### config.mk
export PLATFORM = asap7
export DESIGN_NAME = multiplier_sa_flat
export DESIGN_NICKNAME = d
export VERILOG_FILES = /design/src/rtl/multiplier_sa_if.sv /design/src/rtl/multiplier_sa.sv /design/src/flat_wrapper.sv
export SDC_FILE = /design/constraint.sdc
export NUM_CORES = 1
export LEC_CHECK = 0
export CORE_MARGIN = 1
export CORE_UTILIZATION = 40
export CORNER = WC
export DETAILED_ROUTE_END_ITERATION = 7
export DONT_BUFFER_PORTS = 1
export HOLD_SLACK_MARGIN = 12.0
export PLACE_DENSITY = 0.68
export SLEW_MARGIN = 0
export SYNTH_ARGS = -nofsm -noshare
export SYNTH_HDL_FRONTEND = slang
export SYNTH_SLANG_ARGS = --single-unit
### constraint.sdc
# times in ps, capacitances in fF
create_clock -name clk -period 1865 [get_ports clk]
set_input_delay 93.25 -clock clk [delete_from_list [all_inputs] [get_ports clk]]
set_output_delay 93.25 -clock clk [all_outputs]
set_load 2 [all_outputs]
### src/rtl/multiplier_sa_if.sv
// Handshake and data bundle between a pipeline stage and the iterative multiplier.
interface multiplier_sa_if;
    logic        start;
    logic        sign;
    logic        flush;
    logic [31:0] srca;
    logic [31:0] srcb;
    logic        busy;
    logic        done;
    logic [31:0] hi;
    logic [31:0] lo;

    modport master (
        output start, sign, flush, srca, srcb,
        input  busy, done, hi, lo
    );

    modport slave (
        input  start, sign, flush, srca, srcb,
        output busy, done, hi, lo
    );
endinterface

### src/rtl/multiplier_sa.sv
// Radix-2 shift-add 32x32 multiplier (MULT/MULTU): 32 iterations, one-cycle done pulse.
module multiplier_sa (
    input logic            clk,
    input logic            resetn,
    multiplier_sa_if.slave bus
);
    typedef enum logic [1:0] {IDLE, CALC, DONE} state_t;

    state_t      state;
    logic [63:0] acc;
    logic [63:0] mcand;
    logic [31:0] mplier;
    logic        neg;
    logic [4:0]  cnt;
    logic        busy_r;
    logic        done_r;
    logic [31:0] hi_r;
    logic [31:0] lo_r;

    logic [31:0] mag_a;
    logic [31:0] mag_b;
    logic [63:0] acc_next;
    logic [63:0] product;

    // Signed mode works on magnitudes; 0x80000000 maps to itself as an unsigned value.
    always_comb begin
        mag_a    = (bus.sign && bus.srca[31]) ? (~bus.srca + 32'd1) : bus.srca;
        mag_b    = (bus.sign && bus.srcb[31]) ? (~bus.srcb + 32'd1) : bus.srcb;
        acc_next = acc + (mplier[0] ? mcand : '0);
        product  = neg ? (~acc_next + 64'd1) : acc_next;
    end

    always_ff @(posedge clk or negedge resetn) begin
        if (!resetn) begin
            state  <= IDLE;
            acc    <= '0;
            mcand  <= '0;
            mplier <= '0;
            neg    <= 1'b0;
            cnt    <= '0;
            busy_r <= 1'b0;
            done_r <= 1'b0;
            hi_r   <= '0;
            lo_r   <= '0;
        end else begin
            done_r <= 1'b0;
            if (bus.flush) begin
                state  <= IDLE;
                busy_r <= 1'b0;
            end else begin
                case (state)
                    IDLE, DONE: begin
                        if (bus.start) begin
                            mcand  <= {32'd0, mag_a};
                            mplier <= mag_b;
                            neg    <= bus.sign & (bus.srca[31] ^ bus.srcb[31]);
                            acc    <= '0;
                            cnt    <= '0;
                            busy_r <= 1'b1;
                            state  <= CALC;
                        end else begin
                            state  <= IDLE;
                        end
                    end
                    CALC: begin
                        acc    <= acc_next;
                        mcand  <= mcand << 1;
                        mplier <= mplier >> 1;
                        cnt    <= cnt + 5'd1;
                        // Final iteration folds its partial product straight into hi/lo.
                        if (cnt == 5'd31) begin
                            state  <= DONE;
                            busy_r <= 1'b0;
                            done_r <= 1'b1;
                            hi_r   <= product[63:32];
                            lo_r   <= product[31:0];
                        end
                    end
                    default: begin
                        state  <= IDLE;
                        busy_r <= 1'b0;
                    end
                endcase
            end
        end
    end

    assign bus.busy = busy_r;
    assign bus.done = done_r;
    assign bus.hi   = hi_r;
    assign bus.lo   = lo_r;
endmodule

### src/flat_wrapper.sv
// flat-port wrapper written by rule: the top's interface ports become plain ports
module multiplier_sa_flat 
  (clk, resetn, bus_start, bus_sign, bus_flush, bus_srca, bus_srcb, bus_busy, bus_done, bus_hi, bus_lo);
  multiplier_sa_if bus_i ();
  input logic clk;
  input logic resetn;
  input wire logic [$bits(bus_i.start)-1:0] bus_start;
  input wire logic [$bits(bus_i.sign)-1:0] bus_sign;
  input wire logic [$bits(bus_i.flush)-1:0] bus_flush;
  input wire logic [$bits(bus_i.srca)-1:0] bus_srca;
  input wire logic [$bits(bus_i.srcb)-1:0] bus_srcb;
  output wire logic [$bits(bus_i.busy)-1:0] bus_busy;
  output wire logic [$bits(bus_i.done)-1:0] bus_done;
  output wire logic [$bits(bus_i.hi)-1:0] bus_hi;
  output wire logic [$bits(bus_i.lo)-1:0] bus_lo;
  assign bus_i.start = bus_start;
  assign bus_i.sign = bus_sign;
  assign bus_i.flush = bus_flush;
  assign bus_i.srca = bus_srca;
  assign bus_i.srcb = bus_srcb;
  assign bus_busy = bus_i.busy;
  assign bus_done = bus_i.done;
  assign bus_hi = bus_i.hi;
  assign bus_lo = bus_i.lo;
  multiplier_sa u_core (.clk(clk), .resetn(resetn), .bus(bus_i));
endmodule
### asap7_excerpts/config.mk
# Some lines of asap7/config.mk
# A value set with ?= is a default, which the design's own settings replace.
export DONT_USE_CELLS          = *x1p*_ASAP7* *xp*_ASAP7*
export DONT_USE_CELLS          += SDF* ICG*
export PLACE_DENSITY ?= 0.60
export MIN_ROUTING_LAYER       ?= M2
export MIN_CLK_ROUTING_LAYER   ?= M4
export MAX_ROUTING_LAYER       ?= M7
### asap7_excerpts/tech.lef
# Some lines of asap7/lef/asap7_tech_1x_201209.lef
LAYER M1
  TYPE ROUTING ;
  DIRECTION VERTICAL ;
  PITCH 0.036 ;
  WIDTH 0.018 ;
END M1
LAYER M2
  TYPE ROUTING ;
  DIRECTION HORIZONTAL ;
  WIDTH 0.018 ;
  PITCH 0.045 0.036 ;
END M2
LAYER M3
  TYPE ROUTING ;
  DIRECTION VERTICAL ;
  PITCH 0.036 ;
  WIDTH 0.018 ;
END M3
LAYER M4
  TYPE ROUTING ;
  DIRECTION HORIZONTAL ;
  PITCH 0.048 ;
  WIDTH 0.024 ;
END M4
LAYER M5
  TYPE ROUTING ;
  DIRECTION VERTICAL ;
  PITCH 0.048 ;
  WIDTH 0.024 ;
END M5
LAYER M6
  TYPE ROUTING ;
  DIRECTION HORIZONTAL ;
  PITCH 0.064 ;
  WIDTH 0.032 ;
END M6
LAYER M7
  TYPE ROUTING ;
  DIRECTION VERTICAL ;
  PITCH 0.064 ;
  WIDTH 0.032 ;
  TYPE ROUTING ;
  DIRECTION VERTICAL ;
END M7
# Some lines of asap7/lef/asap7sc7p5t_28_R_1x_220121a.lef
SITE asap7sc7p5t
  CLASS CORE ;
  SIZE 0.054 BY 0.270 ;
END asap7sc7p5t
### asap7_excerpts/setRC.tcl
# Some lines of asap7/setRC.tcl
# kohm/um and fF/um, for estimates until the routed wires are extracted.
set_layer_rc -layer M2 -resistance 4.62311E-02 -capacitance 1.84542E-01
set_layer_rc -layer M3 -resistance 3.63251E-02 -capacitance 1.53955E-01
set_layer_rc -layer M4 -resistance 2.03083E-02 -capacitance 1.89434E-01
set_layer_rc -layer M5 -resistance 1.93005E-02 -capacitance 1.71593E-01
set_layer_rc -layer M6 -resistance 1.18619E-02 -capacitance 1.76146E-01
set_layer_rc -layer M7 -resistance 1.25311E-02 -capacitance 1.47030E-01
set_wire_rc -signal -resistance 3.23151E-02 -capacitance 1.73323E-01
set_wire_rc -clock -resistance 5.13971E-02 -capacitance 1.44549E-01
### asap7_excerpts/cells.lib
/* Parts of the Liberty data used for synthesis and timing (excerpt, values as in the source).
   Cells: for some kinds of gate, the type with the most instances after synthesis (run 1). Some
   cells of the worst setup path after synthesis (run 1) are included. Delay tables are given for
   some arcs of that path. Where several tables fit an arc's edges, the slowest sets its delay;
   tables that set no delay on this path are left out. All files have the units and conditions of
   the first. Everything else is left out. */
/* asap7/lib/NLDM/asap7sc7p5t_INVBUF_RVT_SS_nldm_220122.lib.gz */
library (asap7sc7p5t_INVBUF_RVT_SS_nldm_211120) {
  delay_model : table_lookup;
  capacitive_load_unit (1,ff);
  leakage_power_unit : "1pW";
  time_unit : "1ps";
  voltage_unit : "1V";
  input_threshold_pct_fall : 50;
  input_threshold_pct_rise : 50;
  nom_temperature : 100;
  nom_voltage : 0.63;
  output_threshold_pct_fall : 50;
  output_threshold_pct_rise : 50;
  slew_lower_threshold_pct_fall : 10;
  slew_lower_threshold_pct_rise : 10;
  slew_upper_threshold_pct_fall : 90;
  slew_upper_threshold_pct_rise : 90;
  operating_conditions (PVT_0P63V_100C) {
    process : 1;
    temperature : 100;
    voltage : 0.63;
  }
  cell (BUFx2_ASAP7_75t_R) {
    area : 0.0729;
    leakage_power () {
      value : 1885.9;
    }
    pin (Y) {
      direction : output;
      function : "A";
      max_capacitance : 92.16;
    }
    pin (A) {
      direction : input;
      capacitance : 0.5065;
      rise_capacitance : 0.5065;
      fall_capacitance : 0.506375;
    }
  }
  cell (INVx1_ASAP7_75t_R) {
    area : 0.04374;
    leakage_power () {
      value : 707.158;
    }
    pin (Y) {
      direction : output;
      function : "!A";
      max_capacitance : 46.08;
    }
    pin (A) {
      direction : input;
      capacitance : 0.578766;
      rise_capacitance : 0.578766;
      fall_capacitance : 0.578112;
    }
  }
}
/* asap7/lib/NLDM/asap7sc7p5t_SEQ_RVT_SS_nldm_220123.lib */
library (asap7sc7p5t_SEQ_RVT_SS_nldm_220123) {
  cell (DFFASRHQNx1_ASAP7_75t_R) {
    area : 0.37908;
    leakage_power () {
      value : 4004.39;
    }
    pin (QN) {
      direction : output;
      function : "IQN";
      max_capacitance : 46.08;
    }
    pin (CLK) {
      direction : input;
      capacitance : 0.433982;
      rise_capacitance : 0.433982;
      fall_capacitance : 0.433396;
    }
    pin (D) {
      direction : input;
      capacitance : 0.527811;
      rise_capacitance : 0.527811;
      fall_capacitance : 0.521693;
    }
    pin (RESETN) {
      direction : input;
      capacitance : 0.704025;
      rise_capacitance : 0.704025;
      fall_capacitance : 0.701066;
    }
    pin (SETN) {
      direction : input;
      capacitance : 1.02641;
      rise_capacitance : 1.02641;
      fall_capacitance : 1.0259;
    }
    ff (IQN,IQNN) {
      clear : "!SETN";
      clocked_on : "CLK";
      next_state : "!D";
      preset : "!RESETN";
    }
  }
}
/* asap7/lib/NLDM/asap7sc7p5t_SIMPLE_RVT_SS_nldm_211120.lib.gz */
library (asap7sc7p5t_SIMPLE_RVT_SS_nldm_211120) {
  lu_table_template (delay_template_7x7_x1) {
    variable_1 : input_net_transition;
    variable_2 : total_output_net_capacitance;
  }
  cell (AND2x2_ASAP7_75t_R) {
    area : 0.08748;
    pin (Y) {
      direction : output;
      function : "(A * B)";
      max_capacitance : 92.16;
      timing () {
        related_pin : "A";
        timing_sense : positive_unate;
        timing_type : combinational;
        cell_rise (delay_template_7x7_x1) {
          index_1 ("5, 10, 20, 40, 80, 160, 320");
          index_2 ("1.44, 2.88, 5.76, 11.52, 23.04, 46.08, 92.16");
          values ( \
            "28.3316, 34.0124, 44.018, 62.8871, 99.9702, 173.82, 321.398", \
            "29.7593, 35.4373, 45.4499, 64.3206, 101.411, 175.287, 322.839", \
            "32.3821, 38.0424, 48.0519, 66.9258, 104.02, 177.899, 325.455", \
            "37.2507, 42.8406, 52.8431, 71.8235, 108.918, 182.801, 330.359", \
            "44.7784, 50.621, 60.8046, 79.8156, 116.901, 190.783, 338.347", \
            "55.4536, 61.563, 71.9783, 91.0546, 128.687, 202.33, 349.725", \
            "69.5772, 76.2501, 87.1494, 106.332, 143.554, 217.55, 365.145" \
          );
        }
      }
    }
    pin (A) {
      direction : input;
      capacitance : 0.447496;
      rise_capacitance : 0.447496;
      fall_capacitance : 0.437154;
    }
    pin (B) {
      direction : input;
      capacitance : 0.490388;
      rise_capacitance : 0.489888;
      fall_capacitance : 0.490388;
    }
  }
  cell (FAx1_ASAP7_75t_R) {
    area : 0.20412;
    pin (CON) {
      direction : output;
      function : "(!A * !B) + (!A * !CI) + (!B * !CI)";
      max_capacitance : 46.08;
      timing () {
        related_pin : "CI";
        timing_sense : negative_unate;
        timing_type : combinational;
        when : "(!A * B)";
        cell_rise (delay_template_7x7_x1) {
          index_1 ("5, 10, 20, 40, 80, 160, 320");
          index_2 ("0.72, 1.44, 2.88, 5.76, 11.52, 23.04, 46.08");
          values ( \
            "27.9516, 37.3704, 55.892, 92.704, 166.124, 312.832, 606.115", \
            "29.31, 38.8267, 57.3897, 94.336, 167.778, 314.371, 607.774", \
            "32.0129, 41.5366, 60.1928, 97.097, 170.549, 317.345, 610.632", \
            "38.159, 47.5405, 66.3862, 103.154, 176.615, 323.43, 616.578", \
            "48.9991, 60.1423, 78.7871, 115.905, 189.378, 335.944, 628.896", \
            "62.8874, 77.562, 102.234, 142.413, 215.432, 362.049, 653.64", \
            "81.2644, 100.136, 133.055, 185.991, 268.186, 413.807, 706.208" \
          );
        }
      }
    }
    pin (SN) {
      direction : output;
      function : "(A * B * !CI) + (A * !B * CI) + (!A * B * CI) + (!A * !B * !CI)";
      max_capacitance : 46.08;
    }
    pin (A) {
      direction : input;
      capacitance : 1.68142;
      rise_capacitance : 1.68142;
      fall_capacitance : 1.67812;
    }
    pin (B) {
      direction : input;
      capacitance : 1.83977;
      rise_capacitance : 1.83875;
      fall_capacitance : 1.83977;
    }
    pin (CI) {
      direction : input;
      capacitance : 1.3961;
      rise_capacitance : 1.3915;
      fall_capacitance : 1.3961;
    }
  }
}
# After elaboration in Yosys (flattened, before gate mapping)
# Index checks and enable logic that the tools add are counted.
[totals]
word_cells = 59
output_inout_bits = 66
in_bits = 69
reg_bits = 234
[classes]
addsub = 5
n_eq_ne = 6
reduce_logical = 9
bitwise = 6
n_mux = 23
[ops]
columns = ["cell", "n"]
rows = [
  ["64-bit two-way mux", 4],
  ["64-bit case mux with 2 select lines", 2],
  ["32-bit two-way mux", 3],
  ["32-bit by 1-bit adder with 32-bit output, second input constant", 2],
  ["64-bit by 1-bit adder with 64-bit output, second input constant", 1],
  ["64-bit adder", 1],
  ["32-bit inverter", 2],
  ["64-bit inverter", 1],
  ["32-bit case mux with 2 select lines", 1],
  ["5-bit case mux with 2 select lines", 1],
  ["3-bit AND reduction", 3],
  ["1-bit two-way mux", 7],
  ["5-bit by 1-bit adder with 5-bit output, second input constant", 1],
  ["5-bit == test, second input constant", 1],
  ["5-bit two-way mux", 1],
  ["2-bit two-way mux", 2],
  ["2-bit case mux with 2 select lines", 1],
  ["3-bit by 2-bit inequality test with 1-bit output, second input constant", 1],
  ["3-bit inequality test, second input constant", 1],
  ["2-bit by 1-bit == test with 1-bit output, second input constant", 1],
  ["2-bit == test, second input constant", 1],
  ["1-bit logical AND", 2],
  ["2-bit zero test", 1],
  ["2-bit inequality test, second input constant", 1],
  ["7 further kinds", 7],
]

# Depth between registers and ports, before layout
# Gate-level depths: netlist (run 1).
[depth]
depth_word = 5
mapped_depth = 25
depth_no_buf = 17

# Worst setup path after synthesis (run 1)
# No wires, ideal clock.
[synth_timing]
path_type = "register to register"
from = "reg u_core.mplier[0]"
to = "reg u_core.hi_r[31], in the netlist u_core.bus.hi[31]"
synth_period_minus_slack_ps = 1461.4
slack_ps = 403.6
setup_ps = 36.5
t_arrival_ps = 1424.9
path_buffers = 9
path_stages_with_launch = 26
required_time_ps = 1828.5
path_cell_list = "DFFASRHQNx1 -> BUFx3 -> BUFx3 -> BUFx2 -> BUFx3 -> BUFx3 -> BUFx2 -> BUFx3 -> BUFx2 -> BUFx2 -> NOR2x1 -> FAx1 -> OA21x2 -> OA21x2 -> AO32x1 -> AND2x2 -> XNOR2x2 -> AND5x1 -> AND5x1 -> AND5x2 -> AND2x2 -> AND5x1 -> AND3x1 -> AO31x2 -> XNOR2x2 -> AOI21x1"
[synth_via]
elab_chain_cells = 5
[synth_rtl]
columns = ["item", "line_no", "rtl"]
rows = [
  ["start: declaration", "multiplier_sa.sv:12", "logic [31:0] mplier;"],
  ["start signal: assignment", "multiplier_sa.sv:55", "mplier <= mag_b;"],
  ["start signal: assignment", "multiplier_sa.sv:68", "mplier <= mplier >> 1;"],
  ["64-bit two-way mux *", "multiplier_sa.sv:29", "acc_next = acc + (mplier[0] ? mcand : '0);"],
  ["64-bit adder *", "multiplier_sa.sv:29", ""],
  ["64-bit inverter", "multiplier_sa.sv:30", "product = neg ? (~acc_next + 64'd1) : acc_next;"],
  ["64-bit by 1-bit adder with 64-bit output", "multiplier_sa.sv:30", ""],
  ["64-bit two-way mux *", "multiplier_sa.sv:30", ""],
  ["end signal: assignment", "multiplier_sa.sv:75", "hi_r <= product[63:32];"],
  ["end: declaration", "multiplier_sa.sv:17", "logic [31:0] hi_r;"],
]
# Mark *: on every way between the ends. The rest lies on a longest branch, timed or not.
# A chain may end at the register's enable or synchronous reset.

# Worst setup path after layout (run 1)
# Ends and elaborated chain as after synthesis.

# Use of the excerpt's cells after synthesis (run 1)
[synth_cell_usage]
columns = ["cell", "n", "area_um2"]
rows = [
  ["INVx1", 236, 10.323],
  ["DFFASRHQNx1", 234, 88.705],
  ["BUFx2", 230, 16.767],
  ["AND2x2", 64, 5.599],
  ["FAx1", 1, 0.204],
  ["types not in the excerpt (43)", 1849, 210.798],
  ["total", 2614, 332.395],
]

# Slew, load and delay along the worst setup path after synthesis (run 1)
# No wires, ideal clock.
[synth_path_start]
path_type = "register to register"
launch_clock_arrival_ps = 0.0
[synth_arcs]
columns = ["cell", "pins", "edge_in_out", "input_transition_ps", "fanout", "load_fF", "cell_delay_ps"]
rows = [
  ["DFFASRHQNx1", "CLK->QN", "rise->rise", 0.0, 5, 2.67, 93.2],
  ["BUFx3", "A->Y", "rise->rise", 59.1, 10, 6.29, 50.2],
  ["BUFx3", "A->Y", "rise->rise", 36.8, 10, 7.15, 46.3],
  ["BUFx2", "A->Y", "rise->rise", 40.1, 10, 7.07, 56.0],
  ["BUFx3", "A->Y", "rise->rise", 55.7, 10, 6.89, 50.7],
  ["BUFx3", "A->Y", "rise->rise", 39.4, 10, 6.25, 45.2],
  ["BUFx2", "A->Y", "rise->rise", 36.0, 10, 9.19, 61.4],
  ["BUFx3", "A->Y", "rise->rise", 70.4, 10, 8.23, 57.4],
  ["BUFx2", "A->Y", "rise->rise", 46.0, 10, 7.77, 59.7],
  ["BUFx2", "A->Y", "rise->rise", 60.7, 10, 6.96, 61.0],
  ["NOR2x1", "B->Y", "rise->fall", 55.4, 1, 1.40, 29.0],
  ["FAx1", "CI->CON", "fall->rise", 32.9, 5, 2.85, 63.8],
  ["[2 not listed]", "n/a", "n/a", "n/a", "n/a", "n/a", "n/a"],
  ["AO32x1", "B1->Y", "rise->rise", 18.5, 5, 3.18, 55.8],
  ["AND2x2", "A->Y", "rise->rise", 54.2, 2, 1.35, 39.6],
  ["XNOR2x2", "A->Y", "rise->rise", 18.9, 5, 3.56, 44.2],
  ["AND5x1", "E->Y", "rise->rise", 34.0, 7, 3.99, 85.5],
  ["AND5x1", "A->Y", "rise->rise", 70.1, 2, 1.82, 74.7],
  ["AND5x2", "E->Y", "rise->rise", 41.4, 8, 4.47, 76.8],
  ["AND2x2", "A->Y", "rise->rise", 46.3, 3, 1.39, 38.3],
  ["AND5x1", "C->Y", "rise->rise", 18.9, 6, 3.04, 74.8],
  ["AND3x1", "C->Y", "rise->rise", 57.3, 5, 3.52, 64.4],
  ["AO31x2", "A1->Y", "rise->rise", 58.5, 1, 0.86, 41.8],
  ["XNOR2x2", "B->Y", "rise->fall", 19.0, 1, 0.88, 53.5],
  ["AOI21x1", "A2->Y", "fall->rise", 16.2, 1, 0.53, 16.6],
]
[synth_capture]
t_arrival_ps = 1424.9
required_time_ps = 1828.5
slack_ps = 403.6

==> results of run 1 <==
## cell type report
cell class,instances,share of cell area (%)
Inverter,237,3.03
Clock buffer,20,1.62
Multi-Input combinational cell,1897,62.6
Sequential cell,234,25.8
Timing Repair Buffer,42,1.26
Tap cell,266,2.26
Clock inverter,10,0.441
Tie cell,234,2.98
## critical path, delay by kind of cell (launching register included)
kind | cells | cell delay [ps]
compound gates | 4 | 184
flops | 1 | 89
xor+xnor | 2 | 102
buf+inv | 2 | 257
simple gates | 8 | 574
## routing by layer
layer	track usage (%)	wire length (um)	vias up
M1	-	-	9112
M5	1.83	217	6
M7	0	0	-
M6	0	6	0
M3	19.0	3860	1908
M4	2.70	1060	148
M2	25.6	3170	14414
## timing repair
action                                  in CTS  in global routing
endpoints found under the setup margin       0                  0
setup buffers                                0                  0
hold buffers                                23                  0
endpoints found under the hold margin       95                  0
## power by group
part,internal [uW],leakage [uW],total (uW),switching (uW)
Sequential,114,0.527,159,43.6
Clock,52.3,0.141,100,48.0
Combinational,155,3.21,305,147
## layout by cell type (no fill, tap or decap), types with 12 or more instances in the layout
cell type | synthesis | final
OA21x2 | 130 | 130
OAI22x1 | 69 | 69
AO33x2 | 38 | 38
AOI21x1 | 76 | 76
AND2x2 | 64 | 64
BUFx2 | 230 | 30
XNOR2x2 | 209 | 209
AO21x1 | 197 | 197
BUFx16f | 0 | 14
OA22x2 | 14 | 14
OR2x2 | 135 | 135
OR5x1 | 54 | 54
INVx1 | 236 | 235
NOR2x1 | 104 | 104
OR4x1 | 71 | 71
AND4x1 | 47 | 47
OR3x1 | 131 | 131
XOR2x2 | 62 | 62
TIEHIx1 | 1 | 234
AO221x1 | 12 | 12
OA211x2 | 73 | 73
DFFASRHQNx1 | 234 | 234
OAI21x1 | 33 | 33
MAJx2 | 53 | 53
AND3x1 | 89 | 89
AO32x1 | 34 | 34
NAND2x1 | 121 | 121
## worst max-delay path by stage
| stage | cells past startpoint | startpoint | end | slack (ps) |
|---|---|---|---|---|
| after floorplan | 25 | u_core.mplier[0] | u_core.bus.hi[31] | 404 |
| after global placement | 16 | u_core.mplier[0] | u_core.bus.hi[31] | 630 |
| after detailed placement | 16 | u_core.mplier[0] | u_core.bus.hi[31] | 608 |
| after CTS | 16 | u_core.mplier[0] | u_core.bus.hi[31] | 598 |
| after global routing | 16 | u_core.mplier[0] | u_core.bus.hi[31] | 556 |
| final | 16 | u_core.mplier[0] | u_core.bus.hi[31] | 569 |
## registers in the layout, summed over array words and instances (netlist names)
name             count
u_core.bus.hi       32
u_core.cnt           5
u_core.acc          64
u_core.mplier       32
u_core.bus.done      1
u_core.bus.lo       32
u_core.bus.busy      1
u_core.mcand        64
u_core.state         2
u_core.neg           1
## cells by family (layout without fill, tap and decap cells)
family	count (synthesis)	count (layout)	share of synthesized area [%]
xor gates and xnor gates	272	272	13.1
DFF	234	234	26.7
other	1	234	0.0132
adders and majority gates	54	54	2.15
buffers and inverters	482	309	8.59
AOI/OAI and AO/OA	726	726	25.7
and+or+nand+nor	845	845	23.8
## stage by stage
| step | utilization [%] | hold WS [ps] | power [uW] |
|---|---|---|---|
| finish | 41.7 | 17.7 | 564 |
| global route | 41.7 | 13.7 | 583 |
| CTS | 41.7 | 12.7 | 561 |
| detailed placement | 40.6 | 69.8 | 459 |
| global placement | 40.6 | 70.2 | 455 |
| floorplan | - | 65.0 | 430 |
==> flow_summary.ini, run 1 <==
[clock_tree]
clkLatencyLatePin_ps = 131
cts_root_buffer = BUFx8
clock_sinks = 234
cts_buffer_depth = 3
clkTransAtPathRegs_ps = 28
numCtsBuffers = 17
cts_max_level = 1
cts_tree = done

[floorplan]
start_util_pct = 40.4
fp.coreArea_um2 = 824
die_w_um = 30.8
die_area_um2 = 950
fp.dieH_um = 30.8
top_level_ports = 135
fp-row-count = 106

[routing]
num_vias = 25588
ant_nets = 0
wl_um = 8320
vias_per_cell = 8.70
first_iter_violations = 858
drc_errors = 0
first_pass_iters = 6
wl_per_cell_um = 2.83

[timing]
tightest_slew_ps = 489
max_freq_ghz = 0.772
setup_viol = 0
setup_slack_ps = 569
setup_tns_ps = 0
finClkSkew_ps = 14.4
period_needed_ps = 1296
finalHoldViolCount = 0
relSlewSlack_pct = -52.8
drv_slew = 50
fin_crit_sh_pct = 69.5
rsz0062_at_grt = no

[finish]
num_antenna_cells = 0
fin_area_um2 = 344
drive_gt1_share_pct = 33.4
fin_cells = 2940
fill_cells = 4015
area.growth.synth_to_final_pct = 3.38
nets = 2733
multi_input_area_um2 = 215
register_area_um2 = 88.7

[critical_path]
ff2ff_path_depth = 16
path_cells = BUFx5 > BUFx5 > OR2x2 > AO221x1 > AO32x1 > AND2x2 > XNOR2x2 > AND5x1 > AND5x1 > AND5x2 > AND2x2 > AND5x1 > AND3x1 > AO31x2 > XNOR2x2 > AOI21x1
crit_path_frequent_cell = AND5x1
arrival_ps = 1384
r2r-start = u_core.mplier[0]
cp_slowest_cell = BUFx5
worst-path-max-fanout = 84
worstSetupEndpointType = flip-flop
r2r_end = u_core.bus.hi[31]
start_kind = flip-flop
crit_type = flip-flop to flip-flop
worstPathRequired_ps = 1953
regToRegSetupSlack_ps = 569
crit_path_max_incr_delay_ps = 149

[global_routing]
grt.total_usage_pct = 10.0
grt_pass1_wl_um = 12400
grt_pass1_vias = 21600
grt_max_degree = 159
grt_overflow = 0

[placed_design]
gp_congestion = 0.637
dpl_cell_area_um2 = 334
dpl.cell_count = 2886
portBuffers = 0
dp_hpwl_um = 6320
pre_cts_ws_ps = 608

[synth]
ys_seq_elements = 234
synth_commonest_cells = INVx1, DFFASRHQNx1, BUFx2, XNOR2x2, AO21x1
ys_seq_area_share_pct = 26.7
syn_area_per_cell_um2 = 0.127
synth_area_leader_cell = DFFASRHQNx1
synth_most_common_cell = INVx1
ys.flop_type = DFFASRHQNx1
synthCells = 2614
async_flop_share_pct = 100
synth.distinct_cells = 48
netlist_area_um2 = 332
ys_warn_count = 1
netlist_top_cells_area = DFFASRHQNx1, XNOR2x2, AO21x1, BUFx2, OA21x2
synth_top_area_share_pct = 26.7

[run]
maxCapViolations = 0

[hold_path]
hold_depth = 4
hold_end = u_core.mcand[31]
min_path_type = primary input to flip-flop
hp-start = bus_srca[31]

[status]
violations = max-slew violations
outcome = finished with violations

[power_and_ir_drop]
p_leak_uw = 3.88
ir_drop_uv = 762
power.density_mw_per_mm2 = 1640
(Power assumes the default switching activity.)
==> run 2, diff against run 1 <==
==> constraint.sdc (replaced) <==
# times in ps, capacitances in fF
create_clock -name clk -period 1205 [get_ports clk]
set_input_delay 60.25 -clock clk [delete_from_list [all_inputs] [get_ports clk]]
set_output_delay 60.25 -clock clk [all_outputs]
set_load 2 [all_outputs]
==> run 2 against run 1 <==
- the flow now finishes without violations
- register-to-register slack worse by 470 ps
- final cell count is 0.88% higher
- routed wire length is 1.5% higher
- clock power is 49% higher
- global-route usage is 0.16 points higher
- via count is 1.8% higher
- first-iteration DRC count is 4.3% higher
- worst hold slack worse by 0.76 ps
- sequential power is 54% higher
- total power is 55% higher
- critical path type unchanged
- largest cell class unchanged
- largest power group unchanged
==> flow_summary.ini, run 2 (same netlist as run 1, synthesis figures left out) <==
[status]
outcome = finished, final reports clean

[timing]
setup_slack_ps = 103
finClkSkew_ps = 12.8
rsz0062_at_grt = no
max_freq_ghz = 0.908
setup_tns_ps = 0
relSlewSlack_pct = 16.9
fin_crit_sh_pct = 91.4
drv_slew = 0
period_needed_ps = 1102
tightest_slew_ps = 266
finalHoldViolCount = 0
setup_viol = 0

[clock_tree]
clkLatencyLatePin_ps = 127
postCtsSetupBuffers = 0
cts_root_buffer = BUFx8
cts_tree = done
clock_sinks = 234
cts_buffer_depth = 3
numCtsBuffers = 17
cts_max_level = 1
clkTransAtPathRegs_ps = 21
cts_hold_buf = 48

[placed_design]
portBuffers = 0
dp_hpwl_um = 6390
dpl.cell_count = 2891
gp_congestion = 0.631
pre_cts_ws_ps = 141

[hold_path]
min_path_type = primary input to flip-flop
hold_depth = 4

[routing]
wl_m3_um = 4000
first_iter_violations = 895
ant_nets = 0
wl_m2_um = 3140
drc_errors = 0
wl_um = 8450
wl_per_cell_um = 2.85
first_pass_iters = 4
num_vias = 26050
wl_m4_um = 1090
vias_per_cell = 8.78

[run]
maxCapViolations = 0

[global_routing]
grt_pass1_vias = 22153
grt.total_usage_pct = 10.2
grt_max_degree = 163
grt_overflow = 0
grt_pass1_wl_um = 12600

[finish]
nets = 2763
multi_input_area_um2 = 216
fill_cells = 3985
fin_cells = 2966
num_antenna_cells = 0
layout_common_cells = INVx1, DFFASRHQNx1, TIEHIx1, XNOR2x2, AO21x1
drive_gt1_share_pct = 34.3
layout_commonest_cell = INVx1
reg.largest.list = u_core.acc (64), u_core.mcand (64)
register_area_um2 = 88.7
area.growth.synth_to_final_pct = 4.28

[critical_path]
arrival_ps = 1190
worst-path-max-fanout = 69
start_kind = flip-flop
crit_type = flip-flop to flip-flop
worstSetupEndpointType = flip-flop
ff2ff_path_depth = 16
worstPathRequired_ps = 1293

[floorplan]
die_w_um = 30.8
die_area_um2 = 950
top_level_ports = 135
start_util_pct = 40.4
fp.coreArea_um2 = 824
fp.dieH_um = 30.8
fp-row-count = 106

[power_and_ir_drop]
power.density_mw_per_mm2 = 2520
ir_drop_uv = 1040
p_leak_uw = 3.92
-- run 2: changes by cell type in the layout (fill, tap and decap cells not counted), moves of 2 or more --
cell	before	now
BUFx2	30	59
AND5x1	10	6
AND5x2	2	6
BUFx5	7	3
BUFx3	0	3
BUFx6f	2	5
INVx4	3	0
AND3x1	89	87
AND3x4	0	2
INVx3	2	0
-- run 2: critical path: stages (launching register included) --
cell and delay, ps:
DFFASRHQNx1 127, BUFx6f 77, BUFx6f 91, AOI21x1 38, OR3x1 61, AO33x2 75, OR4x1 69, AO21x1 47
OA211x2 60, OA21x2 36, XNOR2x2 60, AND3x1 52, AND4x1 60, AND5x2 67, OR2x2 38, XOR2x2 36
OA21x2 30
-- run 2: area by class of cell --
| type | instances | share of cell area, % |
|---|---|---|
| Clock buffer | 22 | 1.66 |
| Tie cell | 234 | 2.95 |
| Clock inverter | 4 | 0.265 |
| Timing Repair Buffer | 72 | 1.94 |
| Sequential cell | 234 | 25.6 |
| Tap cell | 266 | 2.24 |
| Multi-Input combinational cell | 1897 | 62.4 |
| Inverter | 237 | 3.00 |
-- run 2: routing by layer --
| metal | vias to the layer above | part of all wire, % | track usage (%) |
|---|---|---|---|
| M7 | - | 0 | 0 |
| M3 | 2010 | 47 | 20.0 |
| M1 | 9167 | - | - |
| M2 | 14725 | 37 | 25.3 |
| M6 | 0 | 0.036 | 0 |
| M4 | 144 | 13 | 2.68 |
| M5 | 4 | 2.6 | 1.78 |
-- run 2: worst paths after layout --
kind                                        from                 to  slack (ps)
worst min-delay path                    bus_sign   u_core.mcand[31]          17
worst max-delay path            u_core.mplier[0]  u_core.bus.hi[17]         103
worst min register to register        u_core.neg         u_core.neg          82
min in group asynchronous                 resetn     u_core.acc[16]          22
worst max register to register  u_core.mplier[0]  u_core.bus.hi[17]         103
max in group asynchronous                 resetn      u_core.cnt[1]        1015
-- run 2: stage by stage --
| step | util [%] | instance area, um2 | hold WS (ps) | total power, uW |
|---|---|---|---|---|
| global route | 42.1 | 347 | 14.1 | 903 |
| global placement | 40.8 | 336 | 36.5 | 706 |
| CTS | 42.0 | 346 | 12.1 | 868 |
| detailed placement | 40.8 | 336 | 36.4 | 713 |
| floorplan | - | 345 | 32.0 | 671 |
| finish | 42.1 | 347 | 16.9 | 873 |
-- run 2: power breakdown --
group	total [uW]	switching (uW)	internal, uW
clock	149	69.1	80.0
sequential	245	67.2	177
combinational	479	233	242
==> run 3, diff against run 2 <==
--- a/config.mk
+++ b/config.mk
@@ -5,6 +5,7 @@
 export SDC_FILE = /design/constraint.sdc
 export NUM_CORES = 1
 export LEC_CHECK = 0
+export ABC_AREA = 1
 export CORE_MARGIN = 1
 export CORE_UTILIZATION = 40
 export CORNER = WC
==> run 3 against run 2 <==
- combinational power is 18% lower
- clock-buffer cell count fell by 2
- largest cell class unchanged
- via count is 4.8% lower
- flip-flop and latch count unchanged
- sequential power is 20% lower
- worst hold slack worse by 0.82 ps
- final area rose by 5.2%
- critical endpoint is now u_core.bus.hi[21]
- die area increased by 0.53%
- register-to-register slack improved by 59 ps
- synthesized cell count grew 8.0%
- global-route usage is 0.40 points lower
- maximum frequency grew 5.7%
==> flow_summary.ini, run 3 <==
[status]
outcome = finished, final reports clean

[power_and_ir_drop]
p_sw_uw = 334
netSwitchingFraction_pct = 44.9
pwr-share-comb_pct = 52.7
power.density_mw_per_mm2 = 2040
seq_power_share_pct = 26.3
internal_power_uw = 406
ir_drop_uv = 1060
clock_power_share_pct = 21.0
p_leak_uw = 3.85

[routing]
ant_nets = 0
first_iter_violations = 441
first_pass_iters = 4
vias_per_cell = 7.24
wl_um = 7910
num_vias = 24796
wl_per_cell_um = 2.31
drc_errors = 0

[global_routing]
grt_overflow = 0
grt.total_usage_pct = 9.81
grt_pass1_wl_um = 12100
grt_pass1_vias = 21948
grt_max_degree = 150

[clock_tree]
clkTransAtPathRegs_ps = 24
cts_max_level = 1
clkLatencyLatePin_ps = 129
clock_sinks = 234
postCtsSetupBuffers = 0
numCtsBuffers = 17
cts_hold_buf = 174
cts_buffer_depth = 3
cts_tree = done
cts_root_buffer = BUFx8

[finish]
drive_gt1_share_pct = 19.5
num_antenna_cells = 0
reg.largest.list = u_core.acc (64), u_core.mcand (64)
layout_commonest_cell = INVx1
layout_common_cells = INVx1, NOR2x1, NAND2x1, DFFASRHQNx1, TIEHIx1
area.growth.synth_to_final_pct = 9.14
fill_cells = 4403
nets = 3217

[placed_design]
portBuffers = 0
dp_hpwl_um = 6200
pre_cts_ws_ps = 203
gp_congestion = 0.589

[critical_path]
worst-path-max-fanout = 61
regToRegSetupSlack_ps = 163
start_kind = flip-flop
ff2ff_path_depth = 21
arrival_ps = 1131
worstPathRequired_ps = 1294
crit_type = flip-flop to flip-flop
r2r_end = u_core.bus.hi[21]
r2r-start = u_core.mplier[0]
worstSetupEndpointType = flip-flop

[synth]
ys_seq_elements = 234
netlist_top_cells_area = DFFASRHQNx1, NOR2x1, NAND2x1, OAI21x1, AOI21x1
synth.distinct_cells = 43
synth_commonest_cells = INVx1, NOR2x1, NAND2x1, DFFASRHQNx1, OAI21x1
netlist_area_um2 = 334
ys.flop_type = DFFASRHQNx1
synth_most_common_cell = INVx1
ys_seq_area_share_pct = 26.5
ys_warn_count = 1
syn_area_per_cell_um2 = 0.118
synthCells = 2823
async_flop_share_pct = 100
synth_top_area_share_pct = 26.5
synth_area_leader_cell = DFFASRHQNx1

[timing]
drv_slew = 0
setup_viol = 0
setup_slack_ps = 163
fin_crit_sh_pct = 86.5
setup_tns_ps = 0
period_needed_ps = 1042
tightest_slew_ps = 279
rsz0062_at_grt = no
finClkSkew_ps = 13.6
relSlewSlack_pct = 12.7
max_freq_ghz = 0.959
finalHoldViolCount = 0

[floorplan]
fp-row-count = 106
top_level_ports = 135
start_util_pct = 40.5
fp.coreArea_um2 = 825
die_w_um = 30.9
fp.dieH_um = 30.9
die_area_um2 = 955

[hold_path]
hp-start = bus_srca[11]
hold_depth = 4
hold_end = u_core.mcand[11]
min_path_type = primary input to flip-flop

[run]
maxCapViolations = 0
==> run 3: cell types whose count changed after synthesis, moves of 61 or more <==
cell	change
OA211x2	-72
NAND2x1	+203
NOR2x1	+240
BUFx2	-126
XNOR2x2	-192
AOI21x1	+116
OAI21x1	+178
OR3x1	-86
INVx1	+236
AO22x1	+69
OR2x2	-132
XOR2x2	+61
OR4x1	-69
==> run 3: area by class of cell <==
class | instances | area [um2] | share of cell area (%)
clock inverters | 10 | 1.69 | 0.464
tie cells | 234 | 10.2 | 2.81
repair buffers | 194 | 15.5 | 4.24
multi-input cells | 1975 | 213 | 58.5
flip-flops and latches | 234 | 88.7 | 24.3
well taps | 266 | 7.76 | 2.13
clock buffers | 20 | 5.60 | 1.53
inverters | 491 | 21.9 | 6.01
==> run 3: cells by family after synthesis <==
logic type,synth area share [%]
simple gates,28.0
buf+inv,9.60
fa+ha+maj,0.0611
compound gates,28.6
flops,26.5
xor+xnor,7.19
other cells,0.0131
==> run 3: worst max path at each step <==
stage	start	endpoint	slack, ps	depth (start not counted)
final	u_core.mplier[0]	u_core.bus.hi[21]	163	21
after global routing	u_core.mplier[0]	u_core.bus.hi[19]	136	21
after CTS	u_core.mplier[0]	u_core.bus.hi[21]	191	21
after detailed placement	u_core.mplier[0]	u_core.bus.hi[21]	203	21
after global placement	u_core.mplier[0]	u_core.bus.hi[21]	209	21
after floorplan	u_core.mplier[0]	u_core.bus.hi[19]	317	18
==> run 3: per-layer routing <==
metal	track usage [%]	share of wire, %	wire length [um]
M6	0	0	0
M7	0	0	0
M4	1.93	11	906
M3	18.5	45	3570
M2	26.4	42	3320
M5	1.10	1.5	119
==> run 3: power by group through the flow <==
stage | clock [uW] | sequential [uW] | combinational (uW)
6_report | 156 | 195 | 392
3_5_place_dp | 0 | 197 | 373
4_1_cts | 158 | 195 | 390
2_1_floorplan | 0 | 191 | 343
5_1_grt | 164 | 197 | 411
3_3_place_gp | 0 | 197 | 370
==> run 3: per-stage QoR <==
step / hold slack [ps] / cell area [um2] / power, uW / instances / util, %
after floorplan: 32.0 / 344 / 535 / 3056 / -
after global placement: 47.2 / 344 / 567 / 3218 / 41.7
after detailed placement: 48.4 / 344 / 570 / 3218 / 41.7
after CTS: 12.4 / 364 / 743 / 3422 / 44.1
after global routing: 13.5 / 365 / 772 / 3424 / 44.2
final: 16.1 / 365 / 743 / 3424 / 44.2
==> run 3: worst max-delay path, cell delays in order, from the launching register on <==
cell	delay (ps)
DFFASRHQNx1	114
BUFx5	94
NOR2x2	62
XOR2x2	82
NOR2x2	33
INVx2	25
NOR2x2	28
AOI21x1	45
OAI21x1	49
INVx1	36
AOI21x1	21
NOR2x1	44
NAND2x1	32
NOR2x2	23
NAND2x1	22
NOR2x2	32
AND2x4	42
NOR2x2	30
INVx2	27
AND3x1	42
OAI21x1	21
NAND2x2	23
